==> config.mk <==
export PLATFORM = asap7
export DESIGN_NAME = i2c_data_out_flat
export DESIGN_NICKNAME = d
export VERILOG_FILES = /design/src/rtl/i2c_data_out_if.sv /design/src/rtl/i2c_data_out.sv /design/src/flat_wrapper.sv
export SDC_FILE = /design/constraint.sdc
export NUM_CORES = 1
export LEC_CHECK = 0
export BUFFER_PORTS_ARGS = -buffer_cell BUFx4_ASAP7_75t_R
export CAP_MARGIN = 5
export CORE_MARGIN = 1.2
export CORE_UTILIZATION = 60
export CORNER = BC
export DETAILED_ROUTE_END_ITERATION = 8
export PLACE_DENSITY = 0.92
export SYNTH_ARGS = -nofsm -noshare
export SYNTH_HDL_FRONTEND = slang
export SYNTH_SLANG_ARGS = --single-unit
==> constraint.sdc <==
# times in ps, capacitances in fF
create_clock -name clk -period 390 [get_ports clk]
set_input_delay 39 -clock clk [delete_from_list [all_inputs] [get_ports clk]]
set_output_delay 39 -clock clk [all_outputs]
set_load 0.5 [all_outputs]
==> src/rtl/i2c_data_out_if.sv <==
// i2c_data_out_if: bundle between the I2C master controller and the
// transmit-side data engine.
//   master modport : controller side, drives the byte buffer, length, start
//                    request, bit-phase strobes and synchronized SDA input;
//                    observes the SDA drive value and transfer status.
//   slave modport  : data engine side (i2c_data_out).
// Handshake: start is a one-cycle request, taken only in a cycle where
// busy=0. There is no ready signal. A request made while busy=1 is dropped.
// Completion is the single-cycle done pulse. busy falls in that same cycle.
// fsm_state exposes the engine's FSM state for observation only.
interface i2c_data_out_if #(
  parameter int DEPTH = 8,
  parameter int LEN_W = 4
);
  logic [7:0]       data [0:DEPTH-1];
  logic [LEN_W-1:0] length;
  logic             start;
  logic             bit_tick;
  logic             sample_tick;
  logic             din;
  logic             dout;
  logic             busy;
  logic             done;
  logic             nack;
  logic [LEN_W-1:0] byte_count;
  logic [1:0]       fsm_state;

  modport master (
    output data, length, start, bit_tick, sample_tick, din,
    input  dout, busy, done, nack, byte_count, fsm_state
  );

  modport slave (
    input  data, length, start, bit_tick, sample_tick, din,
    output dout, busy, done, nack, byte_count, fsm_state
  );
endinterface

==> src/rtl/i2c_data_out.sv <==
// i2c_data_out: transmit-side data engine of the I2C master.
// The module serializes up to DEPTH buffered bytes onto SDA, MSB first.
// It drives one bit per bit_tick, which marks the SCL-low phase. After each
// byte it releases SDA for the target's ACK. It samples that ACK on
// sample_tick, in the SCL-high phase. A NACK ends the transfer early.
// Ports:
//   clk, rst             : clock, asynchronous active-high reset
//   bus (slave modport)  : data[0:DEPTH-1], length, start, bit_tick,
//                          sample_tick, din in; dout (open-drain sense,
//                          1=release), busy, done, nack, byte_count and
//                          fsm_state out
module i2c_data_out #(
  parameter int DEPTH = 8,
  parameter int LEN_W = 4
) (
  input  logic           clk,
  input  logic           rst,
  i2c_data_out_if.slave  bus
);

  localparam int IDX_W = (DEPTH > 1) ? $clog2(DEPTH) : 1;

  typedef enum logic [1:0] {
    IDLE     = 2'd0,
    SHIFT    = 2'd1,
    ACK      = 2'd2,
    ACK_WAIT = 2'd3
  } state_e;

  state_e           state_q, state_d;
  logic [7:0]       buf_q [0:DEPTH-1];
  logic [7:0]       buf_d [0:DEPTH-1];
  logic [LEN_W-1:0] len_q, len_d;
  logic [LEN_W-1:0] cnt_q, cnt_d;
  logic [IDX_W-1:0] idx_q, idx_d;
  logic [IDX_W-1:0] idx_nxt;
  logic [2:0]       bit_q, bit_d;
  logic             dout_q, dout_d;
  logic             done_q, done_d;
  logic             nack_q, nack_d;
  logic [LEN_W-1:0] len_clamp;
  logic             last_byte;

  // A requested length beyond the buffer size sends the whole buffer.
  assign len_clamp = (bus.length > LEN_W'(DEPTH)) ? LEN_W'(DEPTH) : bus.length;
  assign idx_nxt   = idx_q + IDX_W'(1);
  assign last_byte = (LEN_W'(idx_q) + LEN_W'(1)) == len_q;

  // State register plus datapath registers
  always_ff @(posedge clk or posedge rst) begin
    if (rst) begin
      state_q <= IDLE;
      for (int i = 0; i < DEPTH; i++) buf_q[i] <= 8'h00;
      len_q   <= '0;
      cnt_q   <= '0;
      idx_q   <= '0;
      bit_q   <= 3'd7;
      dout_q  <= 1'b1;
      done_q  <= 1'b0;
      nack_q  <= 1'b0;
    end else begin
      state_q <= state_d;
      for (int i = 0; i < DEPTH; i++) buf_q[i] <= buf_d[i];
      len_q   <= len_d;
      cnt_q   <= cnt_d;
      idx_q   <= idx_d;
      bit_q   <= bit_d;
      dout_q  <= dout_d;
      done_q  <= done_d;
      nack_q  <= nack_d;
    end
  end

  // Next-state logic. bit_tick wins over sample_tick when both arrive together.
  always_comb begin
    state_d = state_q;
    case (state_q)
      IDLE:     if (bus.start && (len_clamp != '0)) state_d = SHIFT;
      SHIFT:    if (bus.bit_tick && (bit_q == 3'd0)) state_d = ACK;
      ACK:      if (bus.sample_tick && !bus.bit_tick) state_d = ACK_WAIT;
      ACK_WAIT: if (bus.bit_tick) state_d = (nack_q || last_byte) ? IDLE : SHIFT;
      default:  state_d = IDLE;
    endcase
  end

  // Next values of the registered outputs and datapath
  always_comb begin
    for (int i = 0; i < DEPTH; i++) buf_d[i] = buf_q[i];
    len_d  = len_q;
    cnt_d  = cnt_q;
    idx_d  = idx_q;
    bit_d  = bit_q;
    dout_d = dout_q;
    done_d = 1'b0;
    nack_d = nack_q;
    case (state_q)
      IDLE: begin
        if (bus.start) begin
          for (int i = 0; i < DEPTH; i++) buf_d[i] = bus.data[i];
          len_d  = len_clamp;
          nack_d = 1'b0;
          cnt_d  = '0;
          idx_d  = '0;
          bit_d  = 3'd7;
          if (len_clamp == '0) begin
            done_d = 1'b1;
          end else begin
            dout_d = bus.data[0][7];
          end
        end
      end
      SHIFT: begin
        if (bus.bit_tick) begin
          if (bit_q != 3'd0) begin
            bit_d  = bit_q - 3'd1;
            dout_d = buf_q[idx_q][bit_q - 3'd1];
          end else begin
            dout_d = 1'b1;  // release SDA for the ACK slot
          end
        end
      end
      ACK: begin
        if (bus.sample_tick && !bus.bit_tick) begin
          if (!bus.din) cnt_d  = cnt_q + LEN_W'(1);
          else          nack_d = 1'b1;
        end
      end
      ACK_WAIT: begin
        if (bus.bit_tick) begin
          if (nack_q || last_byte) begin
            dout_d = 1'b1;
            done_d = 1'b1;
          end else begin
            idx_d  = idx_nxt;
            bit_d  = 3'd7;
            dout_d = buf_q[idx_nxt][7];
          end
        end
      end
      default: ;
    endcase
  end

  assign bus.dout       = dout_q;
  assign bus.busy       = (state_q != IDLE);
  assign bus.done       = done_q;
  assign bus.nack       = nack_q;
  assign bus.byte_count = cnt_q;
  assign bus.fsm_state  = state_q;

endmodule
==> src/flat_wrapper.sv <==
// flat-port wrapper written by rule: the top's interface ports become plain ports
module i2c_data_out_flat 
#(
  parameter int DEPTH = 8,
  parameter int LEN_W = 4
)
  (clk, rst, bus_data, bus_length, bus_start, bus_bit_tick, bus_sample_tick, bus_din, bus_dout, bus_busy, bus_done, bus_nack, bus_byte_count, bus_fsm_state);
  i2c_data_out_if #(.DEPTH(DEPTH), .LEN_W(LEN_W)) bus_i ();
  input  logic clk;
  input  logic rst;
  input wire logic [$bits(bus_i.data)-1:0] bus_data;
  input wire logic [$bits(bus_i.length)-1:0] bus_length;
  input wire logic [$bits(bus_i.start)-1:0] bus_start;
  input wire logic [$bits(bus_i.bit_tick)-1:0] bus_bit_tick;
  input wire logic [$bits(bus_i.sample_tick)-1:0] bus_sample_tick;
  input wire logic [$bits(bus_i.din)-1:0] bus_din;
  output wire logic [$bits(bus_i.dout)-1:0] bus_dout;
  output wire logic [$bits(bus_i.busy)-1:0] bus_busy;
  output wire logic [$bits(bus_i.done)-1:0] bus_done;
  output wire logic [$bits(bus_i.nack)-1:0] bus_nack;
  output wire logic [$bits(bus_i.byte_count)-1:0] bus_byte_count;
  output wire logic [$bits(bus_i.fsm_state)-1:0] bus_fsm_state;
  assign bus_i.data = {>>{bus_data}};
  assign bus_i.length = bus_length;
  assign bus_i.start = bus_start;
  assign bus_i.bit_tick = bus_bit_tick;
  assign bus_i.sample_tick = bus_sample_tick;
  assign bus_i.din = bus_din;
  assign bus_dout = bus_i.dout;
  assign bus_busy = bus_i.busy;
  assign bus_done = bus_i.done;
  assign bus_nack = bus_i.nack;
  assign bus_byte_count = bus_i.byte_count;
  assign bus_fsm_state = bus_i.fsm_state;
  i2c_data_out #(.DEPTH(DEPTH), .LEN_W(LEN_W)) u_core (.clk(clk), .rst(rst), .bus(bus_i));
endmodule
# [Word-level counts from Yosys, hierarchy flattened]
# Index checks and enable logic that the tools add are counted.
[word_totals] reg_bits=83 latch_bits=0 ram_bits=0 mem_bits_ro=0 input_bits=74 output_inout_bits=10 word_cells=107 mem_count=0
[op_classes] n_addsub=4 mul=0 n_div=0 magnitude_cmp=4 eq_ne=15 n_shift=0 mux=45 bitwise_logic=2 n_reduce_logical=21
[op_table] operator="$bmux W8 S3" n=2
[op_table] operator="$mux W8" n=4
[op_table] operator="$mux W3" n=8
[op_table] operator="$mux W4" n=4
[op_table] operator="$reduce_and A4 Y1" n=4
[op_table] operator="$mux W1" n=15
[op_table] operator="$ne A2 B2 Y1 const B" n=7
[op_table] operator="$pmux W3 S3" n=1
[op_table] operator="$ge A4 B4 Y1 const B" n=2
[op_table] operator="$mux W2" n=4
[op_table] operator="$ne A2 B1 Y1 const B" n=4
[op_table] operator="$not A3 Y4" n=2
[op_table] operator="$pmux W2 S4" n=1
[op_table] operator="$pmux W4 S2" n=1
[op_table] operator="$pmux W3 S2" n=1
[op_table] operator="$reduce_and A6 Y1" n=1
[op_table] operator="$reduce_bool A2 Y1" n=3
[op_table] operator="$reduce_bool A3 Y1" n=2
[op_table] operator="$reduce_and A5 Y1" n=1
[op_table] operator="$add A3 B1 Y4 const B" n=1
[op_table] operator="$add A4 B1 Y4 const B" n=1
[op_table] operator="$eq A2 B2 Y1 const B" n=2
[op_table] operator="$eq A4 B4 Y1" n=1
[op_table] operator="$gt A4 B4 Y1 const B" n=1
[op_table] operator="15 further kinds" n=18

# [Longest topological paths before layout]
# Gate-level depths: netlist (run 1).
[logic_depth] ltp_word=9 depth_mapped=10

# [Worst setup path after synthesis (run 1)]
# Ideal clock, no wire load.
[synth_path] path_type="flip-flop to flip-flop" start="reg u_core.idx_q[0]" end="reg u_core.dout_q (netlist: u_core.bus.dout)" setup_time_ps=14.7 arrival_ps=206.5 t_required_ps=375.3 path_slack_ps=168.8 path_stages_with_launch=10 n_path_buf=2 synth_period_minus_slack_ps=221.2 path_cell_list="DFFASRHQNx1 BUFx6f BUFx12f AND2x2 AO21x1 AO222x2 OR4x1 AND5x1 AOI211x1 OA31x2"
[synth_via] elab_chain_len=9
[synth_lines] element="start, declared" line_no="i2c_data_out.sv:35" source="logic [IDX_W-1:0] idx_q, idx_d;"
[synth_lines] element="start signal, assigned" line_no="i2c_data_out.sv:66" source="idx_q <= idx_d;"
[synth_lines] element="$not A3 Y4 (not written as such)" line_no="i2c_data_out.sv:116" source="dout_d = buf_q[idx_q][bit_q - 3'd1];"
[synth_lines] element="$bmux W8 S3" line_no="i2c_data_out.sv:116"
[synth_lines] element="$mux W8 (not written as such) (2 in series)" line_no="i2c_data_out.sv:116"
[synth_lines] element="$bmux W1 S3" line_no="i2c_data_out.sv:116"
[synth_lines] element="$mux W1 (not written as such)" line_no="i2c_data_out.sv:116"
[synth_lines] element="$mux W1" line_no="i2c_data_out.sv:114" source="if (bit_q != 3'd0) begin"
[synth_lines] element="$mux W1" line_no="i2c_data_out.sv:113" source="if (bus.bit_tick) begin"
[synth_lines] element="$pmux W1 S3 *" line_no="i2c_data_out.sv:96" source="case (state_q)"
[synth_lines] element="end signal, assigned" line_no="i2c_data_out.sv:68" source="dout_q <= dout_d;"
[synth_lines] element="end, declared" line_no="i2c_data_out.sv:38" source="logic dout_q, dout_d;"
# Mark *: on every way between the ends. The rest lies on a longest branch, timed or not. The select of a mux whose other input is x is not followed.
# A chain may end at the register's enable or synchronous reset.

# [Worst setup path in the final report (run 1)]
[layout_path] start="reg u_core.state_q[1] (netlist: u_core.bus.fsm_state[1])" end="reg u_core.buf_q[39] (netlist bit)"
[layout_via] elab_chain_len=2
[layout_lines] element="start, declared" line_no="i2c_data_out.sv:30" source="state_e state_q, state_d;"
[layout_lines] element="start signal, assigned" line_no="i2c_data_out.sv:62" source="state_q <= state_d;"
[layout_lines] element="$logic_not A2 Y1" line_no="i2c_data_out.sv:96"
[layout_lines] element="$reduce_and A2 Y1 (no line)"
[layout_lines] element="end, declared" line_no="i2c_data_out.sv:31" source="logic [7:0] buf_q [0:DEPTH-1];"
# Every way passes these cells.

==> results.md, run 1 <==
- Slowest cell delay on critical path: 90 ps
- Worst setup margin: 88.8 ps
- Slew @ Worst Pin: 202 ps
- Most Crowded Layer GR: M2
- Total GRT Usage: 10.2%
- Slew Viols, Final: 0
- Clock Sinks: 83
- Count of cell types in the netlist: 32
- Drc violations: 0
- Clock Pin Slew Worst Setup and Hold Paths: 31 ps
- Most frequent CP cell: NAND2x1
- Area delta synth->final: 20.7%
- First-pass DRT Iterations: 4
- TritonCTS clock tree: built
- CTS Buffer Depth: 2
- Syn Std Cell Area: 67.4 sq um
- Die height: 13.0 microns
- Pwr dens: 22700 nW/um^2
- Min Hold Slack: roughly 5.2 ps
- Number of I/O pins: 84
- M3 GRT Util: between 20% and 30%
- Fillers: 542
- Num CTS Buffers: 9
- Final setup fails: 0
- Min-Delay Path Class: input pin to flop
- Post-Place Setup Slack: 110 ps
- Headroom to the max-slew limit: 36.9%
- Crit path max fanout: 72
- Register bit total from synthesis: 83
- DPL Wire Length: roughly 1100 microns
- Cts hold-fix bufs: 0
- Crit. End Element: flop
- Sequential fraction of the synthesis area: 46.7%
- Status: completed
- Vias: 4966
- GPL Wtd Cong: 0.606
- Slowest CP cell: DFFASRHQNx1
- Setup Buffers After CTS: 0
- Total gr overflow: 0
- Clk Latency, worst-skew pair: 50 ps
- Initial DRC count: about 150
- Post-CTS resize count: 0
- GR Util M4: under 10%
- Final core occ: 75.3%
- CP Launch Type: flop
- Root buf cell: BUFx2
- Largest net degree at the start of global routing: 73
- Worst vdd ir: 11.0 mV
- Crit path from: u_core.bus.fsm_state[1]$_DFFE_PP0P_
- Max Clk Rate: 3320 MHz
- Die area: 169 sq um
- Final period utilization: 77.2%
- Final setup TNS: 0 ps
- Placed cell areas: 79.7 sq um
- Path depth of the worst reg2reg path: 5
- Worst EP required: approximately 430 ps
- Syn. warnings: 1
- Finished Layout Cells: 702
- M4 Routed Length: 181 microns
- Crit-path cells: NAND2x1, OR2x4, BUFx6f, NAND2x1, OA21x2
- Layout Nets: 695
- Largest delay share family, worst path: simple AND/OR/NAND/NOR gates
- Initial Util: 62.4%
- Total Wirelength: roughly 1400 microns
- H-tree depth: 3
- Worst Hold Path Cells: 2
- Max cap viols: 0
- Die width: 13.0 microns
- Setup Skew: between 4 and 5 ps
- ANT cells: 0
- P_leak: 42.4 nW
- Vias in the first global route: 4636
- Hold_sp: bus_data[22]
- Crit path buf inv count: 1
- Reg2reg start: u_core.bus.fsm_state[1]$_DFFE_PP0P_
- FF-to-FF setup slack: 89 ps
- Total Power: 1.84 mW
- GR Layer Usage M2: 22.5%
- Crit Path Class: flop to flop
- DR vias/cell: 7.07
- WL M2: roughly 440 microns
- # rows: 38
- Layout cell share with drive strength beyond 1: around 40%
- IO Port Bufs: 83
- Wirelength per Cell: 2.00 microns
- DP Cell Count: 686
- Final Critical Period: 301 ps
- Instance count of the mapped netlist: 471
- Unrepaired setup endpoints after global routing: false
- Hold Vio Cnt, Final: 0
- M3 routed WL: roughly 700 microns
- Cell area after layout: 81.3 sq um
- Core ar.: 108 sq um
- Syn Area/Cell: 0.143 sq um
- Commonest cells after routing, fill and taps aside: BUFx4, DFFASRHQNx1, TIEHIx1
- First-pass GRT wire length: 2220 microns
- Crit path depth: 5
- Crit path DAT: between 300 and 400 ps
- Post-route ant nets: 0
cell families (layout without fill, tap and decap cells):
kind of cell	after synthesis	count (layout)	synth area share, %
buffers and inverters	72	145	6.60
other	1	83	0.0649
AOI/OAI and AO/OA	149	149	24.0
and+or+nand+nor	161	161	21.4
DFF	83	83	46.7
xor gates and xnor gates	5	5	1.19
cells in the mapped netlist:
| master | count | area [sq um] |
|---|---|---|
| NAND2x1 | 75 | 6.56 |
| AO221x1 | 1 | 0.146 |
| OA211x2 | 19 | 2.22 |
| AO22x1 | 1 | 0.131 |
| AND5x1 | 4 | 0.467 |
| AND3x1 | 9 | 0.787 |
| OR3x1 | 14 | 1.22 |
| DFFASRHQNx1 | 83 | 31.5 |
| INVx1 | 40 | 1.75 |
| XOR2x2 | 1 | 0.160 |
| AO21x1 | 28 | 2.45 |
| BUFx6f | 1 | 0.146 |
| BUFx12f | 1 | 0.262 |
| AO222x2 | 3 | 0.525 |
| BUFx2 | 23 | 1.68 |
| AOI21x1 | 3 | 0.350 |
| AND2x4 | 1 | 0.146 |
| OR4x1 | 6 | 0.612 |
| OAI21x1 | 8 | 0.933 |
| BUFx3 | 6 | 0.525 |
| AO32x1 | 1 | 0.117 |
| AND4x1 | 7 | 0.714 |
| INVx4 | 1 | 0.0875 |
| OR2x2 | 17 | 1.49 |
| AOI211x1 | 5 | 0.875 |
| OAI22x1 | 1 | 0.146 |
| OA21x2 | 77 | 7.86 |
| AND2x2 | 23 | 2.01 |
| XNOR2x2 | 4 | 0.642 |
| TIEHIx1 | 1 | 0.0437 |
| NOR2x1 | 5 | 0.437 |
| OA31x2 | 2 | 0.437 |
metal layers:
| metal | vias to the layer above | part of all wire [%] |
|---|---|---|
| M1 | 1811 | - |
| M2 | 2670 | 31 |
| M3 | 420 | 50 |
| M4 | 65 | 13 |
| M5 | 0 | 5.5 |
| M6 | 0 | 0 |
| M7 | - | 0 |
final timing paths:
kind,end
max,u_core.buf_q[39]$_DFFE_PP0P_
min,u_core.buf_q[22]$_DFFE_PP0P_
max reg2reg,u_core.buf_q[39]$_DFFE_PP0P_
min reg2reg,u_core.buf_q[36]$_DFFE_PP0P_
max in group asynchronous,u_core.bit_q[1]$_DFFE_PP1P_
min in group asynchronous,u_core.buf_q[30]$_DFFE_PP0P_
final cells by class:
class	count	area [sq um]	share of cell area, %
flip-flops and latches	83	31.5	38.7
multi-input cells	315	31.5	38.7
repair buffers	88	9.08	11.2
tie cells	83	3.63	4.46
well taps	76	2.22	2.73
inverters	41	1.85	2.28
clock buffers	12	1.24	1.52
clock inverters	4	0.365	0.448
state kept, by name, summed over array words and instances (netlist names):
register / cells
u_core.buf_q: 64
u_core.bus.byte_count: 4
u_core.len_q: 4
u_core.bit_q: 3
u_core.idx_q: 3
u_core.bus.fsm_state: 2
u_core.bus.done: 1
u_core.bus.dout: 1
u_core.bus.nack: 1
report_power, final:
group	switching [mW]	internal (mW)	leakage, nW
Clock	0.116	0.0793	1.20
Sequential	0.148	0.551	9.99
Combinational	0.396	0.553	31.2
No activity file was read; power rests on OpenSTA's default activity.
==> run 2: changes to the inputs <==
--- a/config.mk
+++ b/config.mk
@@ -8,10 +8,10 @@
 export BUFFER_PORTS_ARGS = -buffer_cell BUFx4_ASAP7_75t_R
 export CAP_MARGIN = 5
 export CORE_MARGIN = 1.2
-export CORE_UTILIZATION = 60
+export CORE_UTILIZATION = 52
 export CORNER = BC
 export DETAILED_ROUTE_END_ITERATION = 8
-export PLACE_DENSITY = 0.92
+export PLACE_DENSITY = 0.85
 export SYNTH_ARGS = -nofsm -noshare
 export SYNTH_HDL_FRONTEND = slang
 export SYNTH_SLANG_ARGS = --single-unit
==> constraint.sdc (replaced) <==
# times in ps, capacitances in fF
create_clock -name clk -period 260 [get_ports clk]
set_input_delay 26 -clock clk [delete_from_list [all_inputs] [get_ports clk]]
set_output_delay 26 -clock clk [all_outputs]
set_load 0.5 [all_outputs]
==> results.md, run 2 (synthesis gave the netlist of run 1 again) <==
- Clock Sinks: 83
- Total Power: 2.86 mW
- Slowest CP cell: DFFASRHQNx1
- DR vias/cell: 6.80
- Crit. End Element: flop
- Setup Skew: about 3.1 ps
- Commonest cells after routing, fill and taps aside: BUFx4, DFFASRHQNx1, TIEHIx1
- Clock power frac: 11.2%
- Hold Vio Cnt, Final: 1
- Root buf cell: BUFx4
- Total gr overflow: 0
- RR Endpoint: u_core.bit_q[1]$_DFFE_PP1P_
- Min-Delay Path Class: input pin to async pin
- Pint: 1.87 mW
- TritonCTS clock tree: built
- Total Wirelength: 1520 microns
- Worst vdd ir: 7.98 mV
- GPL Wtd Cong: approximately 0.59
- Core ar.: 126 sq um
- Largest register FFs: 64
- DPL Wire Length: 1140 microns
- Layout cell share with drive strength beyond 1: around 47%
- Num CTS Buffers: 9
- Largest delay share family, worst path: compound AO/OA/AOI/OAI gates
- Total GRT Usage: 9.90%
- IO Port Bufs: 83
- P_leak: 47.2 nW
- Die height: around 14 microns
- DP Cell Count: 708
- Final Critical Period: about 250 ps
- Violated checks: hold timing
- Vias: around 5300
- Logic pwr share: 52.6%
- Max Clk Rate: 4030 MHz
- Crit Path Class: flop to flop
- Fillers: 630
- Crit path max fanout: 24
- Drc violations: 0
- Worst setup margin: 11.8 ps
- Crit path DAT: 294 ps
- First-pass GRT wire length: 2460 microns
- Initial Util: ~54%
- Commonest non-fill, non-tap cell in the layout: BUFx4
- Final setup fails: 0
- Clock Pin Slew Worst Setup and Hold Paths: 19 ps
- Max cap viols: 0
- Die width: 13.8 microns
- Crit-path cells: BUFx6f, INVx4, AND5x1, OA31x2, OAI21x1, AO21x1, OA21x2, OA211x2
- Clk Latency, worst-skew pair: 48 ps
- Slew Viols, Final: 0
- Cts hold-fix bufs: 64
- Initial DRC count: 137
- CTS Buffer Depth: 2
- Post-Place Setup Slack: ~20 ps
- Setup Buffers After CTS: 0
- Wirelength per Cell: 1.94 microns
- Post-CTS resize count: 0
- Post-route ant nets: 0
- Number of I/O pins: between 80 and 90
- Slew @ Worst Pin: 192 ps
- Slowest cell delay on critical path: 54 ps
- FF-to-FF setup slack: 12 ps
- CP Launch Type: flop
- Reg2reg start: u_core.idx_q[0]$_DFFE_PP0P_
- Min Hold Slack: -3.64 ps
- H-tree depth: 3
- Area delta synth->final: 30.3%
- Psw: 995 uW
- Final setup TNS: 0 ps
- # rows: 41
- Pwr dens: 32600 nW/um^2
- Largest net degree at the start of global routing: 43
- Net Sw Frac: around a third
- Die area: 190 sq um
- Unrepaired setup endpoints after global routing: false
- Final period utilization: 95.5%
- Vias in the first global route: between 5000 and 6000
- Layout Nets: roughly 780
- Finished Layout Cells: 786
- Top reg by flops: u_core.buf_q
- Headroom to the max-slew limit: 40.0%
- Crit path buf inv count: 2
- Status: finished with violations
- Worst EP required: 306 ps
- ANT cells: 0
- First-pass DRT Iterations: 4
- Path depth of the worst reg2reg path: 8
- Seq pwr share: 36.2%
==> run 2: cell count changes in the layout (fill, tap and decap cells not counted), sizes merged <==
cell  previous run  this run
INV             45        42
BUF            100       181
==> run 2: layer usage <==
| layer | wire length (microns) | up-vias | GRT usage (%) | share of wire, % |
|---|---|---|---|---|
| M2 | 540 | 2935 | 22.2 | 35 |
| M6 | 0 | 0 | 0 | 0 |
| M1 | - | 1969 | - | - |
| M5 | 56 | 0 | 2.91 | 3.7 |
| M4 | 158 | 56 | 3.40 | 10 |
| M7 | 0 | - | 0 | 0 |
| M3 | 767 | 383 | 20.0 | 50 |
==> run 2: power groups by stage <==
stage	Combinational (mW)	Clock (mW)	Sequential (mW)
after global placement	1.45	0	1.04
final	1.50	0.319	1.04
after CTS	1.49	0.321	1.03
after floorplan	1.32	0	0.989
after detailed placement	1.47	0	1.05
after global routing	1.56	0.334	1.05
==> run 2: how the worst max path moves through the flow <==
stage	startpoint	end	depth (start not counted)
final	u_core.idx_q[0]$_DFFE_PP0P_	u_core.bit_q[1]$_DFFE_PP1P_	8
after global routing	u_core.idx_q[0]$_DFFE_PP0P_	u_core.bit_q[1]$_DFFE_PP1P_	8
after CTS	u_core.idx_q[0]$_DFFE_PP0P_	u_core.bit_q[1]$_DFFE_PP1P_	8
after detailed placement	u_core.idx_q[0]$_DFFE_PP0P_	u_core.bit_q[2]$_DFFE_PP1P_	8
after global placement	u_core.idx_q[0]$_DFFE_PP0P_	u_core.bit_q[1]$_DFFE_PP1P_	8
after floorplan	rst	u_core.bit_q[0]$_DFFE_PP1P_	1
==> run 2: stage by stage <==
stage | hold WS (ps) | utilization (%) | area, sq um
after floorplan | 30.9 | - | 71.0
after global placement | 43.4 | 64.8 | 81.4
after detailed placement | 47.1 | 64.8 | 81.4
after CTS | 4.22 | 70.0 | 87.8
after global routing | 2.84 | 70.0 | 87.8
final | -3.64 | 70.0 | 87.8
==> run 2: worst register-to-register path, stage delays in order (launching register included) <==
cell and delay (ps):
DFFASRHQNx1 54, BUFx6f 26, INVx4 25, AND5x1 34, OA31x2 23, OAI21x1 13, AO21x1 25, OA21x2 24
OA211x2 23
==> run 2: area by class of cell <==
| cell class | count | area (sq um) | area share (%) |
|---|---|---|---|
| Sequential cell | 83 | 31.5 | 35.8 |
| Multi-Input combinational cell | 315 | 31.5 | 35.8 |
| Timing Repair Buffer | 168 | 15.3 | 17.4 |
| Tie cell | 83 | 3.63 | 4.13 |
| Tap cell | 82 | 2.39 | 2.72 |
| Inverter | 41 | 1.85 | 2.11 |
| Clock buffer | 13 | 1.68 | 1.91 |
| Clock inverter | 1 | 0.0729 | 0.0830 |
==> run 3: changes to the inputs <==
--- a/config.mk
+++ b/config.mk
@@ -8,10 +8,10 @@
 export BUFFER_PORTS_ARGS = -buffer_cell BUFx4_ASAP7_75t_R
 export CAP_MARGIN = 5
 export CORE_MARGIN = 1.2
-export CORE_UTILIZATION = 52
+export CORE_UTILIZATION = 44
 export CORNER = BC
 export DETAILED_ROUTE_END_ITERATION = 8
-export PLACE_DENSITY = 0.85
+export PLACE_DENSITY = 0.76
 export SYNTH_ARGS = -nofsm -noshare
 export SYNTH_HDL_FRONTEND = slang
 export SYNTH_SLANG_ARGS = --single-unit
==> results.md, run 3 (synthesis gave the netlist of run 1 again) <==
- Clock Pin Slew Worst Setup and Hold Paths: 19 ps
- Root buf cell: BUFx4
- Violated checks: hold timing
- Most Crowded Layer GR: M2
- Setup Buffers After CTS: 0
- M3 GRT Util: between 10% and 20%
- Crit Path Class: flop to flop
- Vias: slightly above 5000
- Slew @ Worst Pin: 92.5 ps
- Layout Nets: 769
- CP Launch Type: flop
- Commonest cells after routing, fill and taps aside: BUFx4, DFFASRHQNx1, TIEHIx1
- Die width: 14.8 microns
- Max Clk Rate: 4090 MHz
- Crit path DAT: 287 ps
- Path depth of the worst reg2reg path: 8
- Worst setup margin: about 15 ps
- Final period utilization: 94.1%
- Final setup fails: 0
- Final core occ: 58.5%
- Die area: 218 sq um
- Initial DRC count: 140
- P_leak: 46.6 nW
- Layout cell share with drive strength beyond 1: 46.7%
- Post-CTS resize count: 0
- Largest delay share family, worst path: compound AO/OA/AOI/OAI gates
- Crit. End Element: flop
- RR Endpoint: u_core.bit_q[2]$_DFFE_PP1P_
- Cell area after layout: ~90 sq um
- Final Critical Period: 245 ps
- Die height: roughly 15 microns
- Top reg by flops: u_core.buf_q
- Post-Place Setup Slack: 21.4 ps
- ANT cells: 0
- GR Layer Usage M2: 18.5%
- Unrepaired setup endpoints after global routing: false
- Total Wirelength: 1470 microns
- Slowest cell delay on critical path: ~51 ps
- Clk Latency, worst-skew pair: ~49 ps
- Commonest non-fill, non-tap cell in the layout: BUFx4
- Pwr dens: 32000 nW/um^2
- Slowest CP cell: DFFASRHQNx1
- IO Port Bufs: 83
- Largest register FFs: 64
- TritonCTS clock tree: built
- Slew Viols, Final: 0
- Headroom to the max-slew limit: 71.1%
- Drc violations: 0
- Core ar.: 150 sq um
- DR vias/cell: 6.48
- Post-route ant nets: 0
- Min Hold Slack: -0.103 ps
- Clock Sinks: 83
- Status: finished with violations
- GR Util M4: 2.59%
- # rows: 45
- Final setup TNS: 0 ps
- Number of I/O pins: 84
- FF-to-FF setup slack: 15 ps
- H-tree depth: 3
- Total Power: 2.79 mW
- Max cap viols: 0
- Reg2reg start: u_core.idx_q[0]$_DFFE_PP0P_
- Hold Vio Cnt, Final: 1
- Worst vdd ir: 6.46 mV
- Total GRT Usage: under 10%
- Cts hold-fix bufs: 64
- Vias in the first global route: 4860
- Largest net degree at the start of global routing: 51
- Worst EP required: approximately 300 ps
- GPL Wtd Cong: 0.633
- Placed cell areas: 81.2 sq um
- Num CTS Buffers: 9
- Total gr overflow: 0
- First-pass GRT wire length: 2370 microns
- DPL Wire Length: 1110 microns
- Setup Skew: between 3 and 4 ps
- Crit-path cells: BUFx6f, INVx4, AND5x1, OA31x2, OAI21x1, AO21x1, OA21x2, OA211x2
- Initial Util: 45.0%
- First-pass DRT Iterations: 3
- Crit path max fanout: 29
- Wirelength per Cell: 1.86 microns
- CTS Buffer Depth: 2
- Area delta synth->final: 29.7%
- Crit path buf inv count: 2
- Min-Delay Path Class: input pin to async pin
run 3: worst register-to-register path: stages (launching register included):
cell and delay, ps:
DFFASRHQNx1 51, BUFx6f 27, INVx4 21, AND5x1 34
OA31x2 23, OAI21x1 13, AO21x1 25, OA21x2 24
OA211x2 24
run 3: stage by stage:
step,cells,hold slack (ps)
after global routing,790,0.866
after CTS,790,0.0706
after floorplan,553,30.9
final,790,-0.103
after global placement,710,47.5
after detailed placement,710,47.6
run 3: worst max path at each step:
stage | startpoint | end | slack, ps | cells past startpoint
finish | u_core.idx_q[0]$_DFFE_PP0P_ | u_core.bit_q[2]$_DFFE_PP1P_ | 15 | 8
global route | u_core.idx_q[0]$_DFFE_PP0P_ | u_core.bit_q[2]$_DFFE_PP1P_ | 12 | 8
CTS | u_core.idx_q[0]$_DFFE_PP0P_ | u_core.bit_q[2]$_DFFE_PP1P_ | 18 | 8
detailed placement | u_core.idx_q[0]$_DFFE_PP0P_ | u_core.bit_q[2]$_DFFE_PP1P_ | 21 | 8
global placement | u_core.idx_q[0]$_DFFE_PP0P_ | u_core.bus.dout$_DFFE_PP1P_ | 25 | 8
floorplan | rst | u_core.bit_q[0]$_DFFE_PP1P_ | 13 | 1
run 3: cell type report:
class / count / area [sq um]
tap: 90 / 2.62
sequential: 83 / 31.5
inverter: 41 / 1.85
timing repair buffer: 162 / 14.9
fill: 774 / 62.2
clock buffer: 12 / 1.24
clock inverter: 4 / 0.306
tie: 83 / 3.63
multi-input combinational: 315 / 31.5
run 3: layer usage:
| layer | share of wire, % | wire, microns |
|---|---|---|
| M7 | 0 | 0 |
| M5 | 3.9 | 58 |
| M4 | 8.6 | 126 |
| M2 | 36 | 531 |
| M3 | 51 | 755 |
| M6 | 0 | 0 |
run 3: where the power goes:
part | switching, mW | total [mW] | internal, mW
Clock | 0.164 | 0.282 | 0.118
Combinational | 0.619 | 1.48 | 0.863
Sequential | 0.202 | 1.03 | 0.828
Total | 0.985 | 2.79 | 1.81
